==> config.mk <==
export PLATFORM = ihp-sg13g2
export DESIGN_NAME = live_gate_sequencer
export DESIGN_NICKNAME = d
export VERILOG_FILES = /design/src/rtl/live_gate_sequencer.sv
export SDC_FILE = /design/constraint.sdc
export NUM_CORES = 1
export LEC_CHECK = 0
export ABC_AREA = 1
export BUFFER_PORTS_ARGS = -buffer_cell sg13g2_buf_2
export CAP_MARGIN = 20
export CORE_ASPECT_RATIO = 0.7
export CORE_UTILIZATION = 50
export CTS_BUF_LIST = sg13g2_buf_16
export DETAILED_ROUTE_END_ITERATION = 6
export PLACE_DENSITY_LB_ADDON = 0.3
export SLEW_MARGIN = 0
export SYNTH_ARGS = -nofsm -noshare
export SYNTH_HDL_FRONTEND = slang
export SYNTH_SLANG_ARGS = --single-unit
==> constraint.sdc <==
create_clock -name clk -period 3 [get_ports clk]
set_clock_uncertainty 0.15 [all_clocks]
set_input_delay 0.6 -clock clk [delete_from_list [all_inputs] [get_ports clk]]
set_output_delay 0.6 -clock clk [all_outputs]
set_load 0.005 [all_outputs]
==> src/rtl/live_gate_sequencer.sv <==
// Spill-cycle controller for the live-ratio counter pair: clears the counters, opens
// a live window between spill pulses, drains, then snapshots results for readout.
module live_gate_sequencer #(
  parameter int unsigned START_DLY = 16,
  parameter int unsigned DRAIN_DLY = 8,
  parameter logic [31:0] MAX_LIVE  = 32'd100_000_000
) (
  input  logic        clk,
  input  logic        rst,
  input  logic        spill_start,
  input  logic        spill_end,
  input  logic        daq_busy,
  input  logic [31:0] n_in,
  input  logic [31:0] n_out,
  output logic        live,
  output logic        cnt_rst,
  output logic        snap_valid,
  input  logic        snap_ready,
  output logic [31:0] snap_n_in,
  output logic [31:0] snap_n_out,
  output logic [31:0] snap_live_cycles,
  output logic [31:0] snap_busy_cycles,
  output logic [15:0] snap_spill_id,
  output logic        snap_timeout,
  output logic [7:0]  missed_spills,
  output logic [2:0]  state
);
  typedef enum logic [2:0] {
    IDLE = 3'd0, CLEAR = 3'd1, ARM = 3'd2, LIVE = 3'd3,
    DRAIN = 3'd4, SNAP = 3'd5, WAIT_ACK = 3'd6
  } state_t;

  localparam logic [31:0] START_LAST = 32'(START_DLY - 1);
  localparam logic [31:0] DRAIN_LAST = 32'(DRAIN_DLY - 1);

  state_t      st;
  logic [31:0] dly;
  logic [31:0] live_cycles;
  logic [31:0] busy_cycles;
  logic [31:0] live_nxt;
  logic        timeout;
  logic [15:0] spill_id;

  assign live_nxt = (live_cycles == '1) ? live_cycles : live_cycles + 32'd1;
  assign live     = (st == LIVE);
  assign cnt_rst  = (st == CLEAR);
  assign state    = st;

  always_ff @(posedge clk) begin
    if (rst) begin
      st               <= IDLE;
      dly              <= '0;
      live_cycles      <= '0;
      busy_cycles      <= '0;
      timeout          <= 1'b0;
      spill_id         <= '0;
      missed_spills    <= '0;
      snap_valid       <= 1'b0;
      snap_n_in        <= '0;
      snap_n_out       <= '0;
      snap_live_cycles <= '0;
      snap_busy_cycles <= '0;
      snap_spill_id    <= '0;
      snap_timeout     <= 1'b0;
    end else begin
      // A new spill cannot be served until the previous snapshot has been taken.
      if (spill_start && (st == DRAIN || st == SNAP || st == WAIT_ACK) && missed_spills != 8'hFF)
        missed_spills <= missed_spills + 8'd1;
      case (st)
        IDLE: if (spill_start && !spill_end) st <= CLEAR;
        CLEAR: begin
          live_cycles <= '0;
          busy_cycles <= '0;
          timeout     <= 1'b0;
          dly         <= '0;
          st          <= ARM;
        end
        ARM: begin
          if (spill_end) begin
            dly <= '0;
            st  <= DRAIN;
          end else if (dly == START_LAST) begin
            dly <= '0;
            st  <= LIVE;
          end else begin
            dly <= dly + 32'd1;
          end
        end
        LIVE: begin
          live_cycles <= live_nxt;
          if (daq_busy && busy_cycles != '1) busy_cycles <= busy_cycles + 32'd1;
          dly <= '0;
          // Timeout wins the flag even when spill_end lands on the same cycle.
          if (live_nxt >= MAX_LIVE) begin
            timeout <= 1'b1;
            st      <= DRAIN;
          end else if (spill_end) begin
            st <= DRAIN;
          end
        end
        DRAIN: begin
          if (dly == DRAIN_LAST) st <= SNAP;
          else dly <= dly + 32'd1;
        end
        SNAP: begin
          snap_n_in        <= n_in;
          snap_n_out       <= n_out;
          snap_live_cycles <= live_cycles;
          snap_busy_cycles <= busy_cycles;
          snap_spill_id    <= spill_id;
          snap_timeout     <= timeout;
          snap_valid       <= 1'b1;
          st               <= WAIT_ACK;
        end
        WAIT_ACK: begin
          if (snap_ready) begin
            snap_valid <= 1'b0;
            spill_id   <= spill_id + 16'd1;
            st         <= IDLE;
          end
        end
        default: st <= IDLE;
      endcase
    end
  end
endmodule

After elaboration in Yosys (flattened, before gate mapping):

Index checks and enable logic that the tools add are counted.

* bitwise logic cells: 0
* mux-type cells: 20
* eq/ne operators: 19
* reductions and logical operators: 18
* magnitude comparators: 1
* divide/modulo/power cells: 0
* shift operators: 0
* multiply operators: 0
* add/sub/neg operators: 5

Operators by type and width (number)
* $mux W32: 5
* $pmux W32 S2: 2
* $add A32 B1 Y32 const B: 3
* $pmux W32 S3: 1
* $eq A32 B3 Y1 const B: 1
* $eq A32 B32 Y1 const B: 1
* $eq A32 B4 Y1 const B: 1
* $ge A32 B27 Y1 const B: 1
* $ne A32 B32 Y1 const B: 1
* $mux W3: 7
* $pmux W3 S7: 1
* $add A16 B1 Y16 const B: 1
* $reduce_and A2 Y1: 5
* $eq A3 B3 Y1 const B: 3
* $add A8 B1 Y8 const B: 1
* $ne A8 B8 Y1 const B: 1
* $eq A3 B2 Y1 const B: 2
* $ne A2 B1 Y1 const B: 3
* $ne A2 B2 Y1 const B: 3
* $reduce_and A5 Y1: 1
* $logic_and A1 B1 Y1: 4
* $pmux W1 S2: 2
* $reduce_bool A2 Y1: 2
* $eq A3 B1 Y1 const B: 1
* other kinds (8): 10

* latch bits: 0
* logic and storage cells: 77
* memories kept: 0
* register bits: 270
* RAM bits: 0
* bits in read-only memories: 0

Longest topological paths before layout:

Gate-level depths: netlist of the first run.

* depth after elaboration: 5
* gate-level depth with buffers: 35
* gate-level depth less buffers: 34

Worst setup path after synthesis of the first run:

Ideal clock, no wire load.

* path kind: flip-flop to flip-flop
* start: register busy_cycles[1]
* end: register busy_cycles[10]
* data required time: 2731 ps
* path buffers: 2
* path slack: -3 ps
* period minus slack after synthesis: 3003 ps
* arrival time: 2735 ps
* cell stages (with the launch flop): 36
* path through: dfrbpq_1 > nand3_1 > nor2_2 > nand2_2 > nor2_2 > nand2_2 > nor2_2 > nand2_2 > nor2_2 > nand2_2 > nor2_2 > nand2_2 > nor2_2 > nand2_2 > nor2_2 > nand2_2 > nor2_2 > nand2_2 > nor2_2 > nand2_2 > nor2_2 > nand2_2 > nor2_2 > nand2_2 > nor2_2 > nand3_1 > nor2_2 > nand2_2 > nor2_2 > nand2_1 > nand3_1 > nand2_2 > buf_8 > buf_16 > o21ai_1 > nor2_1

* cells in the longest elaborated chain, start to end: 4

Ends and longest elaborated chain
* from (decl): line 39 `logic [31:0] busy_cycles;`
* from (signal assigned): line 91 `if (daq_busy && busy_cycles != '1) busy_cycles <= busy_cycles + 32'd1;`
* parallel branches: the longest is 4 deep, another holds $add A32 B1 Y32

Parallel ways; which one is timed is not known. The select of a mux whose other input is x is not followed.
A chain may end at the register's enable or synchronous reset.

Worst setup path after layout of the first run:

* start: register busy_cycles[0]
* end: register busy_cycles[6]

Same word-level chain as after synthesis.

==> results of run 1 <==
timing repair:
item                                    4_1_cts  5_1_grt
endpoints found under the setup margin       31       47
hold buffers                                  0        0
setup buffers                                81       38
gates resized for setup                       4       89
pin swaps                                     3       52
critical path: cells and delay by family (launching register included):
| family | cells | cell delay (ps) |
|---|---|---|
| AO/OA/AOI/OAI | 1 | 40 |
| flip-flops | 1 | 180 |
| AND/OR/NAND/NOR | 32 | 2500 |
| buffers and inverters | 3 | 290 |
power groups by stage:
| stage | Sequential [mW] | Combinational (mW) | Clock, mW |
|---|---|---|---|
| after floorplan | 5.53 | 0.899 | 0 |
| after global placement | 5.56 | 1.38 | 0 |
| after detailed placement | 5.57 | 1.41 | 0 |
| after CTS | 5.53 | 1.45 | 3.52 |
| after global routing | 5.56 | 1.84 | 3.66 |
| final | 5.53 | 1.65 | 3.49 |
cells by family after synthesis:
logic type / share of synthesized area
simple gates: 0.153
xor+xnor: 0.0111
buf+inv: 0.0879
compound gates: 0.183
flops: 0.564
other cells: 0.000310
layout make-up:
cell class / count / area, um^2 / area share
Clock buffer: 49 / 2220 / 0.0709
Clock inverter: 1 / 7.26 / 0.000231
Inverter: 235 / 1300 / 0.0415
Multi-Input combinational cell: 913 / 8390 / 0.268
Sequential cell: 270 / 13200 / 0.422
Tie cell: 270 / 1960 / 0.0625
Timing Repair Buffer: 487 / 4240 / 0.135
cells in the mapped netlist:
master / number
a221oi_1: 7
o21ai_1: 208
inv_2: 1
inv_4: 1
inv_1: 233
a21o_1: 8
nand4_1: 12
xor2_1: 1
nand3_1: 27
buf_16: 2
a22oi_1: 5
nand2b_1: 9
nand3b_1: 2
a21oi_2: 6
nor3_2: 5
buf_1: 76
nand2_2: 15
nor4_1: 6
nand2_1: 145
buf_8: 3
buf_2: 2
tiehi: 1
dfrbpq_1: 270
and2_1: 6
nor3_1: 50
xnor2_1: 17
nor2b_1: 22
buf_4: 3
a21oi_1: 227
and3_1: 2
nor2_1: 118
nor2_2: 15
flip-flops by register name, summed over array words and instances (netlist names):
signal,count
snap_timeout,1
dly,32
snap_n_in,32
snap_live_cycles,32
snap_busy_cycles,32
snap_spill_id,16
busy_cycles,32
live_cycles,32
snap_valid,1
timeout,1
spill_id,16
snap_n_out,32
missed_spills,8
state,3
per-layer routing:
layer | vias up | global-route usage | wire [um]
Metal1 | 6300 | - | -
Metal2 | 5142 | 0.235 | 26100
Metal3 | 212 | 0.164 | 22400
Metal4 | 0 | 0.00133 | 1070
Metal5 | - | 0 | 0
worst min-delay path by stage:
stage                     from         endpoint  cells after the start
3_5_place_dp   busy_cycles[23]  busy_cycles[23]                      2
2_1_floorplan  busy_cycles[19]  busy_cycles[19]                      2
3_3_place_gp    busy_cycles[7]   busy_cycles[7]                      2
6_report        busy_cycles[9]   busy_cycles[9]                      2
5_1_grt         busy_cycles[9]   busy_cycles[9]                      2
4_1_cts        busy_cycles[23]  busy_cycles[23]                      2
==> flow_summary.toml, run 1 <==
[floorplan]
initial_core_util = 0.511
dieArea_um2 = 63500
fp.dieW_um = 294
num_rows = 47
core_region_area_um2 = 45900
fp.dieH_um = 216
tap_cells = 0
pin_count = 229

[yosys]
ys_seq_area_frac = 0.564
synth_top_area_frac = 0.564
synthTopCellsByArea = "dfrbpq_1 56%, a21oi_1 8.8%, o21ai_1 8.0%"
ys_ff_latch = 270
synth_area_leader_cell = "dfrbpq_1"
synth_area_um2 = 23400
ys_warn_count = 1
syn_area_per_cell_um2 = 15.6
synthCells = 1505
ys_types = 32

[cts]
clk_pin_slew_ps = 20
cts_inserted_buffers = 43
htreeDepth = 3
clkSinkCount = 270
clockBufferDepth = 3
cts_root_buf = "buf_16"
clk_latency_ps = 260
cts_tree = "built"

[detailed_routing]
ant_nets = 0
vias = 11654
drc = 0
drt_iter0_drc = 475
wl_per_cell_um = 22.3
dr.pass1.iters = 4
via_per_inst = 5.24
wirelength_um = 49700

[global_routing]
grt_pass1_vias = 11947
grt_max_degree = 9
grt_pass1_wl_um = 77100
antenna_found_initial = 0
grt_util_all_layers = 0.0987
grt-ovfl-total = 0

[setup_path]
required_ps = 2980
r2r_slack_ps = -290
critical_path_class = "reg2reg"
critical_path.startpoint = "busy_cycles[0]"
cp-start-kind = "flip-flop"
crit_path_end_kind = "flip-flop"
r2r-start = "busy_cycles[0]"
r2r_cells = 36
timing.critical_path.mode_cell = "nor2_2"
worstPathMaxFanout = 7
crit_end = "busy_cycles[6]"
slowest_delay_ps = 180
reg2reg_to = "busy_cycles[6]"
worst_path_max_delay_cell = "dfrbpq_2"
critPathArrivalTime_ps = 3270

[finish]
most-common-layout-cells = "270 x tiehi, 265 x dfrbpq_1, 238 x buf_2"
drive_gt1_frac = 0.185
nets = 2290
fill_cells = 2226
final_cells = 2225
final_util = 0.684
final_common_cell = "tiehi"
antenna_cells = 0
syn_to_final_growth_pct = 33.8
stdcell_area_um2 = 31400

[status]
violations = "setup timing"
status = "complete, but fails checks"

[placement]
routabilityCongestion = 0.525
dpl.cell_count = 2071
placed_area_um2 = 27900
pre_cts_ws_ps = -92.3
detailed_place_hpwl_um = 37600
numPortBuffers = 228

[sta]
setup_ws_ps = -287
worst-slew-pin-transition_ps = 337
max_freq_mhz = 304
drv_slew = 0
setup_tns_ps = -8060
setup_viol = 35
drv_fanout = 0
rsz0062_at_grt = "yes"
finalCriticalPeriod_ps = 3290
fin_crit_sh = 1.10
hold_viol = 0
slew_headroom = 0.866
fin_hold_ws_ps = 129

[pwr]
peakVddDrop_mv = 6.66
p_leak_nw = 1100
power_switching_mw = 2.22
power_frac_seq = 0.519
clockPowerShare = 0.327
internal-power_mw = 8.45
power.share.switching = 0.208
power_density_nw_per_um2 = 340
share_comb_of_total_power = 0.155
p_total_mw = 10.7

[job]
cap_violations = 0

[worst_hold_path]
hp-class = "reg2reg"
(Power assumes the default switching activity.)
==> run 2: changes to the inputs <==
--- a/config.mk
+++ b/config.mk
@@ -8,7 +8,7 @@
 export ABC_AREA = 1
 export BUFFER_PORTS_ARGS = -buffer_cell sg13g2_buf_2
 export CAP_MARGIN = 20
-export CORE_ASPECT_RATIO = 0.7
+export CORE_ASPECT_RATIO = 1.75
 export CORE_UTILIZATION = 50
 export CTS_BUF_LIST = sg13g2_buf_16
 export DETAILED_ROUTE_END_ITERATION = 6
==> run 2 against run 1 <==
  * The flow still finishes with violations (setup timing)
  * Total power decreased by 1.6%
  * Cell count decreased by 2.8%
  * Via count decreased by 0.62%
  * Count of clock-buffer cells in the layout unchanged
  * Critical path type unchanged
==> flow_summary.toml, run 2 (synthesized netlist as in run 1, its figures left out) <==
[global_routing]
antenna_found_initial = 0
grt-ovfl-total = 0
grt_pass1_wl_um = 73900
grt_util_all_layers = 0.0970
grt_max_degree = 9
grt_pass1_vias = 11245

[pwr]
power_frac_seq = 0.527
clockPowerShare = 0.331
p_total_mw = 10.5
power_switching_mw = 2.15
p_leak_nw = 1150
internal-power_mw = 8.35
power_density_nw_per_um2 = 342
power.share.switching = 0.205
share_comb_of_total_power = 0.143
peakVddDrop_mv = 10.6

[floorplan]
core_region_area_um2 = 46300
fp.dieH_um = 321
num_rows = 75
pin_count = 229
fp.dieW_um = 199
initial_core_util = 0.507
dieArea_um2 = 63900
tap_cells = 0

[setup_path]
crit_end = "busy_cycles[25]"
critical_path.startpoint = "busy_cycles[1]"
timing.critical_path.mode_cell = "nor2_2"
required_ps = 3000
cp-start-kind = "flip-flop"
r2r_cells = 36
r2r-start = "busy_cycles[1]"
crit_path_end_kind = "flip-flop"
reg2reg_to = "busy_cycles[25]"
critical_path_class = "reg2reg"
r2r_slack_ps = -100
critPathArrivalTime_ps = 3100
worstPathMaxFanout = 5
worst_path_max_delay_cell = "dfrbpq_2"
slowest_delay_ps = 180

[cts]
clkSinkCount = 270
cts_inserted_buffers = 43
cts_tree = "built"
postCtsHoldBufs = 0
clk_latency_ps = 260
clk_pin_slew_ps = 20
clockBufferDepth = 3
cts_root_buf = "buf_16"
htreeDepth = 3

[detailed_routing]
drc = 0
wirelength_um = 47600
vias = 11582
drt_iter0_drc = 621
dr.pass1.iters = 5
via_per_inst = 5.35
ant_nets = 0
wl_per_cell_um = 22.0

[finish]
area.sequential_um2 = 13200
final_common_cell = "tiehi"
stdcell_area_um2 = 30700
most-common-layout-cells = "270 x tiehi, 265 x dfrbpq_1, 235 x buf_2"
antenna_cells = 0
drive_gt1_frac = 0.174
multi_input_area_um2 = 8290
nets = 2228
syn_to_final_growth_pct = 30.8
fill_cells = 2348

[sta]
setup_viol = 30
fin_crit_sh = 1.03
hold_viol = 0
fin_hold_ws_ps = 130
max_freq_mhz = 323
rsz0062_at_grt = "yes"
setup_tns_ps = -1260
slew_headroom = 0.871
setup_ws_ps = -101
drv_fanout = 0
drv_slew = 0
finalCriticalPeriod_ps = 3100
worst-slew-pin-transition_ps = 324

[job]
cap_violations = 0

[status]
status = "complete, but fails checks"
violations = "setup timing"

[placement]
routabilityCongestion = 0.509
detailed_place_hpwl_um = 37500
placed_area_um2 = 27900
numPortBuffers = 228

[worst_hold_path]
hp-class = "reg2reg"
run 2: changes by cell type in the layout (fill, tap and decap cells not counted), sizes merged:
cell and change:
buf -62
run 2: worst max-delay path: cells and delay by family, from the launching register on:
family	cells	cell delay, ps
buf+inv	3	260
flops	1	180
simple gates	32	2300
compound gates	1	100
run 2: how the worst min path moves through the flow:
stage | from | end | slack, ps | cells past startpoint
floorplan | busy_cycles[19] | busy_cycles[19] | 110 | 2
global placement | busy_cycles[7] | busy_cycles[7] | 120 | 2
detailed placement | busy_cycles[23] | busy_cycles[23] | 120 | 2
CTS | busy_cycles[23] | busy_cycles[23] | 130 | 2
global route | busy_cycles[23] | busy_cycles[23] | 140 | 2
finish | busy_cycles[23] | busy_cycles[23] | 130 | 2
run 2: what timing repair did:
item                                    CTS  global route
setup buffers                            14            29
endpoints found under the setup margin   16            49
gates resized for setup                   6            49
pin swaps                                 6            38
run 2: routing by layer:
layer,wire (um),GRT usage,vias up
Metal2,26900,0.260,5117
Metal5,48,0,-
Metal1,-,-,6190
Metal3,19100,0.138,273
Metal4,1590,0.00178,2
run 2: final cells by class:
type	count	area share
inverter	235	0.0422
clock inverter	1	0.000237
tie	270	0.0639
sequential	270	0.432
multi-input combinational	913	0.270
timing repair buffer	425	0.119
clock buffer	49	0.0725
run 2: power by group through the flow:
stage / Sequential (mW) / Combinational, mW / Clock, mW
detailed placement: 5.57 / 1.39 / 0
global placement: 5.56 / 1.36 / 0
finish: 5.53 / 1.50 / 3.47
CTS: 5.53 / 1.42 / 3.51
floorplan: 5.53 / 0.899 / 0
global route: 5.56 / 1.68 / 3.65
run 2: metrics by stage:
stage	setup slack [ps]	util	instances
final	-101	0.663	2163
after global routing	-301	0.663	2163
after CTS	-10.6	0.654	2136
after detailed placement	-64.2	0.603	2072
after global placement	51.9	0.603	2072
after floorplan	6.51	-	1774
==> run 3: changes to the inputs <==
--- a/config.mk
+++ b/config.mk
@@ -12,8 +12,10 @@
 export CORE_UTILIZATION = 50
 export CTS_BUF_LIST = sg13g2_buf_16
 export DETAILED_ROUTE_END_ITERATION = 6
+export HOLD_SLACK_MARGIN = 0.06
 export PLACE_DENSITY_LB_ADDON = 0.3
 export SLEW_MARGIN = 0
 export SYNTH_ARGS = -nofsm -noshare
 export SYNTH_HDL_FRONTEND = slang
 export SYNTH_SLANG_ARGS = --single-unit
+export TNS_END_PERCENT = 10
==> run 3 against run 2 <==
  * The run still ends with setup timing unresolved
  * Worst hold slack worse by 2.5 ps
  * Clock power is essentially flat
  * Cell area increased by 0.15%
  * Total power is essentially flat
  * Routed wire length rose by 0.88%
  * Sequential power barely moved
  * Sequential share of layout area is 0.093 points lower
  * Combinational power hardly changed
  * Critical endpoint is now busy_cycles[18]
==> flow_summary.toml, run 3 (synthesized netlist as in run 1, its figures left out) <==
[sta]
setup_tns_ps = -1890
fin_crit_sh = 1.08
drv_fanout = 0
finalCriticalPeriod_ps = 3240
max_freq_mhz = 309
worst-slew-pin-transition_ps = 334
fin_hold_ws_ps = 127
hold_viol = 0
rsz0062_at_grt = "yes"
setup_ws_ps = -236
setup_viol = 29
slew_headroom = 0.867
drv_slew = 0

[cts]
cts_root_buf = "buf_16"
clk_latency_ps = 260
clk_pin_slew_ps = 30
clkSinkCount = 270
cts_inserted_buffers = 43
cts_tree = "built"
clockBufferDepth = 3
htreeDepth = 3
postCtsHoldBufs = 0

[finish]
final_cells = 2176
drive_gt1_frac = 0.167
nets = 2241
antenna_cells = 0
most-common-layout-cells = "270 x dfrbpq_1, 270 x tiehi, 233 x buf_2"
syn_to_final_growth_pct = 31.0
stdcell_area_um2 = 30700
final_util = 0.664

[setup_path]
cp-start-kind = "flip-flop"
required_ps = 2990
critical_path_class = "reg2reg"
reg2reg_to = "busy_cycles[18]"
critical-path-top-delay-family = "simple AND/OR/NAND/NOR gates"
cp_num_cells = 39
crit_end = "busy_cycles[18]"
worstPathMaxFanout = 2
slowest_delay_ps = 180
critical_path.startpoint = "busy_cycles[2]"
r2r-start = "busy_cycles[2]"
critPathArrivalTime_ps = 3220
r2r_cells = 39
r2r_slack_ps = -240
worst_path_max_delay_cell = "dfrbpq_1"
timing.critical_path.mode_cell = "buf_1"
crit_path_end_kind = "flip-flop"
worst-path-buf-inv = 19

[detailed_routing]
drc = 0
via_per_inst = 5.33
ant_nets = 0
vias = 11601
wl_per_cell_um = 22.1
dr.pass1.iters = 5
wirelength_um = 48000
drt_iter0_drc = 701

[floorplan]
pin_count = 229
core_region_area_um2 = 46300
fp.dieW_um = 199
initial_core_util = 0.507
tap_cells = 0
fp.dieH_um = 321
num_rows = 75
dieArea_um2 = 63900

[global_routing]
antenna_found_initial = 0
grt_max_degree = 9
grt_util_all_layers = 0.0964
grt_pass1_vias = 11370
grt-ovfl-total = 0
grt_pass1_wl_um = 73300

[placement]
placed_area_um2 = 27900
pre_cts_ws_ps = -121
dpl.cell_count = 2072
routabilityCongestion = 0.507
numPortBuffers = 228
detailed_place_hpwl_um = 37200

[pwr]
power_density_nw_per_um2 = 341
peakVddDrop_mv = 6.19
p_total_mw = 10.5
p_leak_nw = 1150

[status]
status = "complete, but fails checks"
violations = "setup timing"

[job]
cap_violations = 0

[worst_hold_path]
hp-class = "reg2reg"
run 3: cell count changes in the layout (fill, tap and decap cells not counted), sizes merged:
| cell | change |
|---|---|
| buf | +13 |
run 3: worst min path at each step:
stage	from	to	slack [ps]	cells after the start
CTS	busy_cycles[19]	busy_cycles[19]	130	2
detailed placement	busy_cycles[19]	busy_cycles[19]	120	2
finish	busy_cycles[21]	busy_cycles[21]	130	2
global placement	busy_cycles[19]	busy_cycles[19]	120	2
global route	busy_cycles[21]	busy_cycles[21]	140	2
floorplan	busy_cycles[19]	busy_cycles[19]	110	2
run 3: cell type report:
type | instances | area, um^2
clock buffers | 49 | 2220
clock inverters | 1 | 7.26
flip-flops and latches | 270 | 13200
tie cells | 270 | 1960
repair buffers | 438 | 3740
inverters | 235 | 1290
fillers | 2296 | 15600
multi-input cells | 913 | 8270
run 3: what timing repair did:
item                       in CTS  in global routing
setup endpoints to repair      32                 41
gates resized for setup        14                 34
setup buffers                  26                 30
pin swaps                       8                 16
gates cloned                    0                  0
run 3: tightest hold or removal path: cells and delay by family (launching register included):
kind | cells | cell delay (ps)
flops | 1 | 180
compound gates | 1 | 40
simple gates | 1 | 30
run 3: metal layers:
metal | up-vias | share of wire | wire length (um) | global-route usage
Metal3 | 316 | 0.39 | 18900 | 0.135
Metal5 | - | 0.00046 | 22 | 0
Metal1 | 6204 | - | - | -
Metal2 | 5078 | 0.56 | 26800 | 0.260
Metal4 | 3 | 0.047 | 2260 | 0.00390
run 3: where the power goes:
part,switching (mW),total (mW),internal (mW)
sequential,0.147,5.53,5.38
combinational,0.896,1.49,0.589
clock,1.10,3.48,2.37
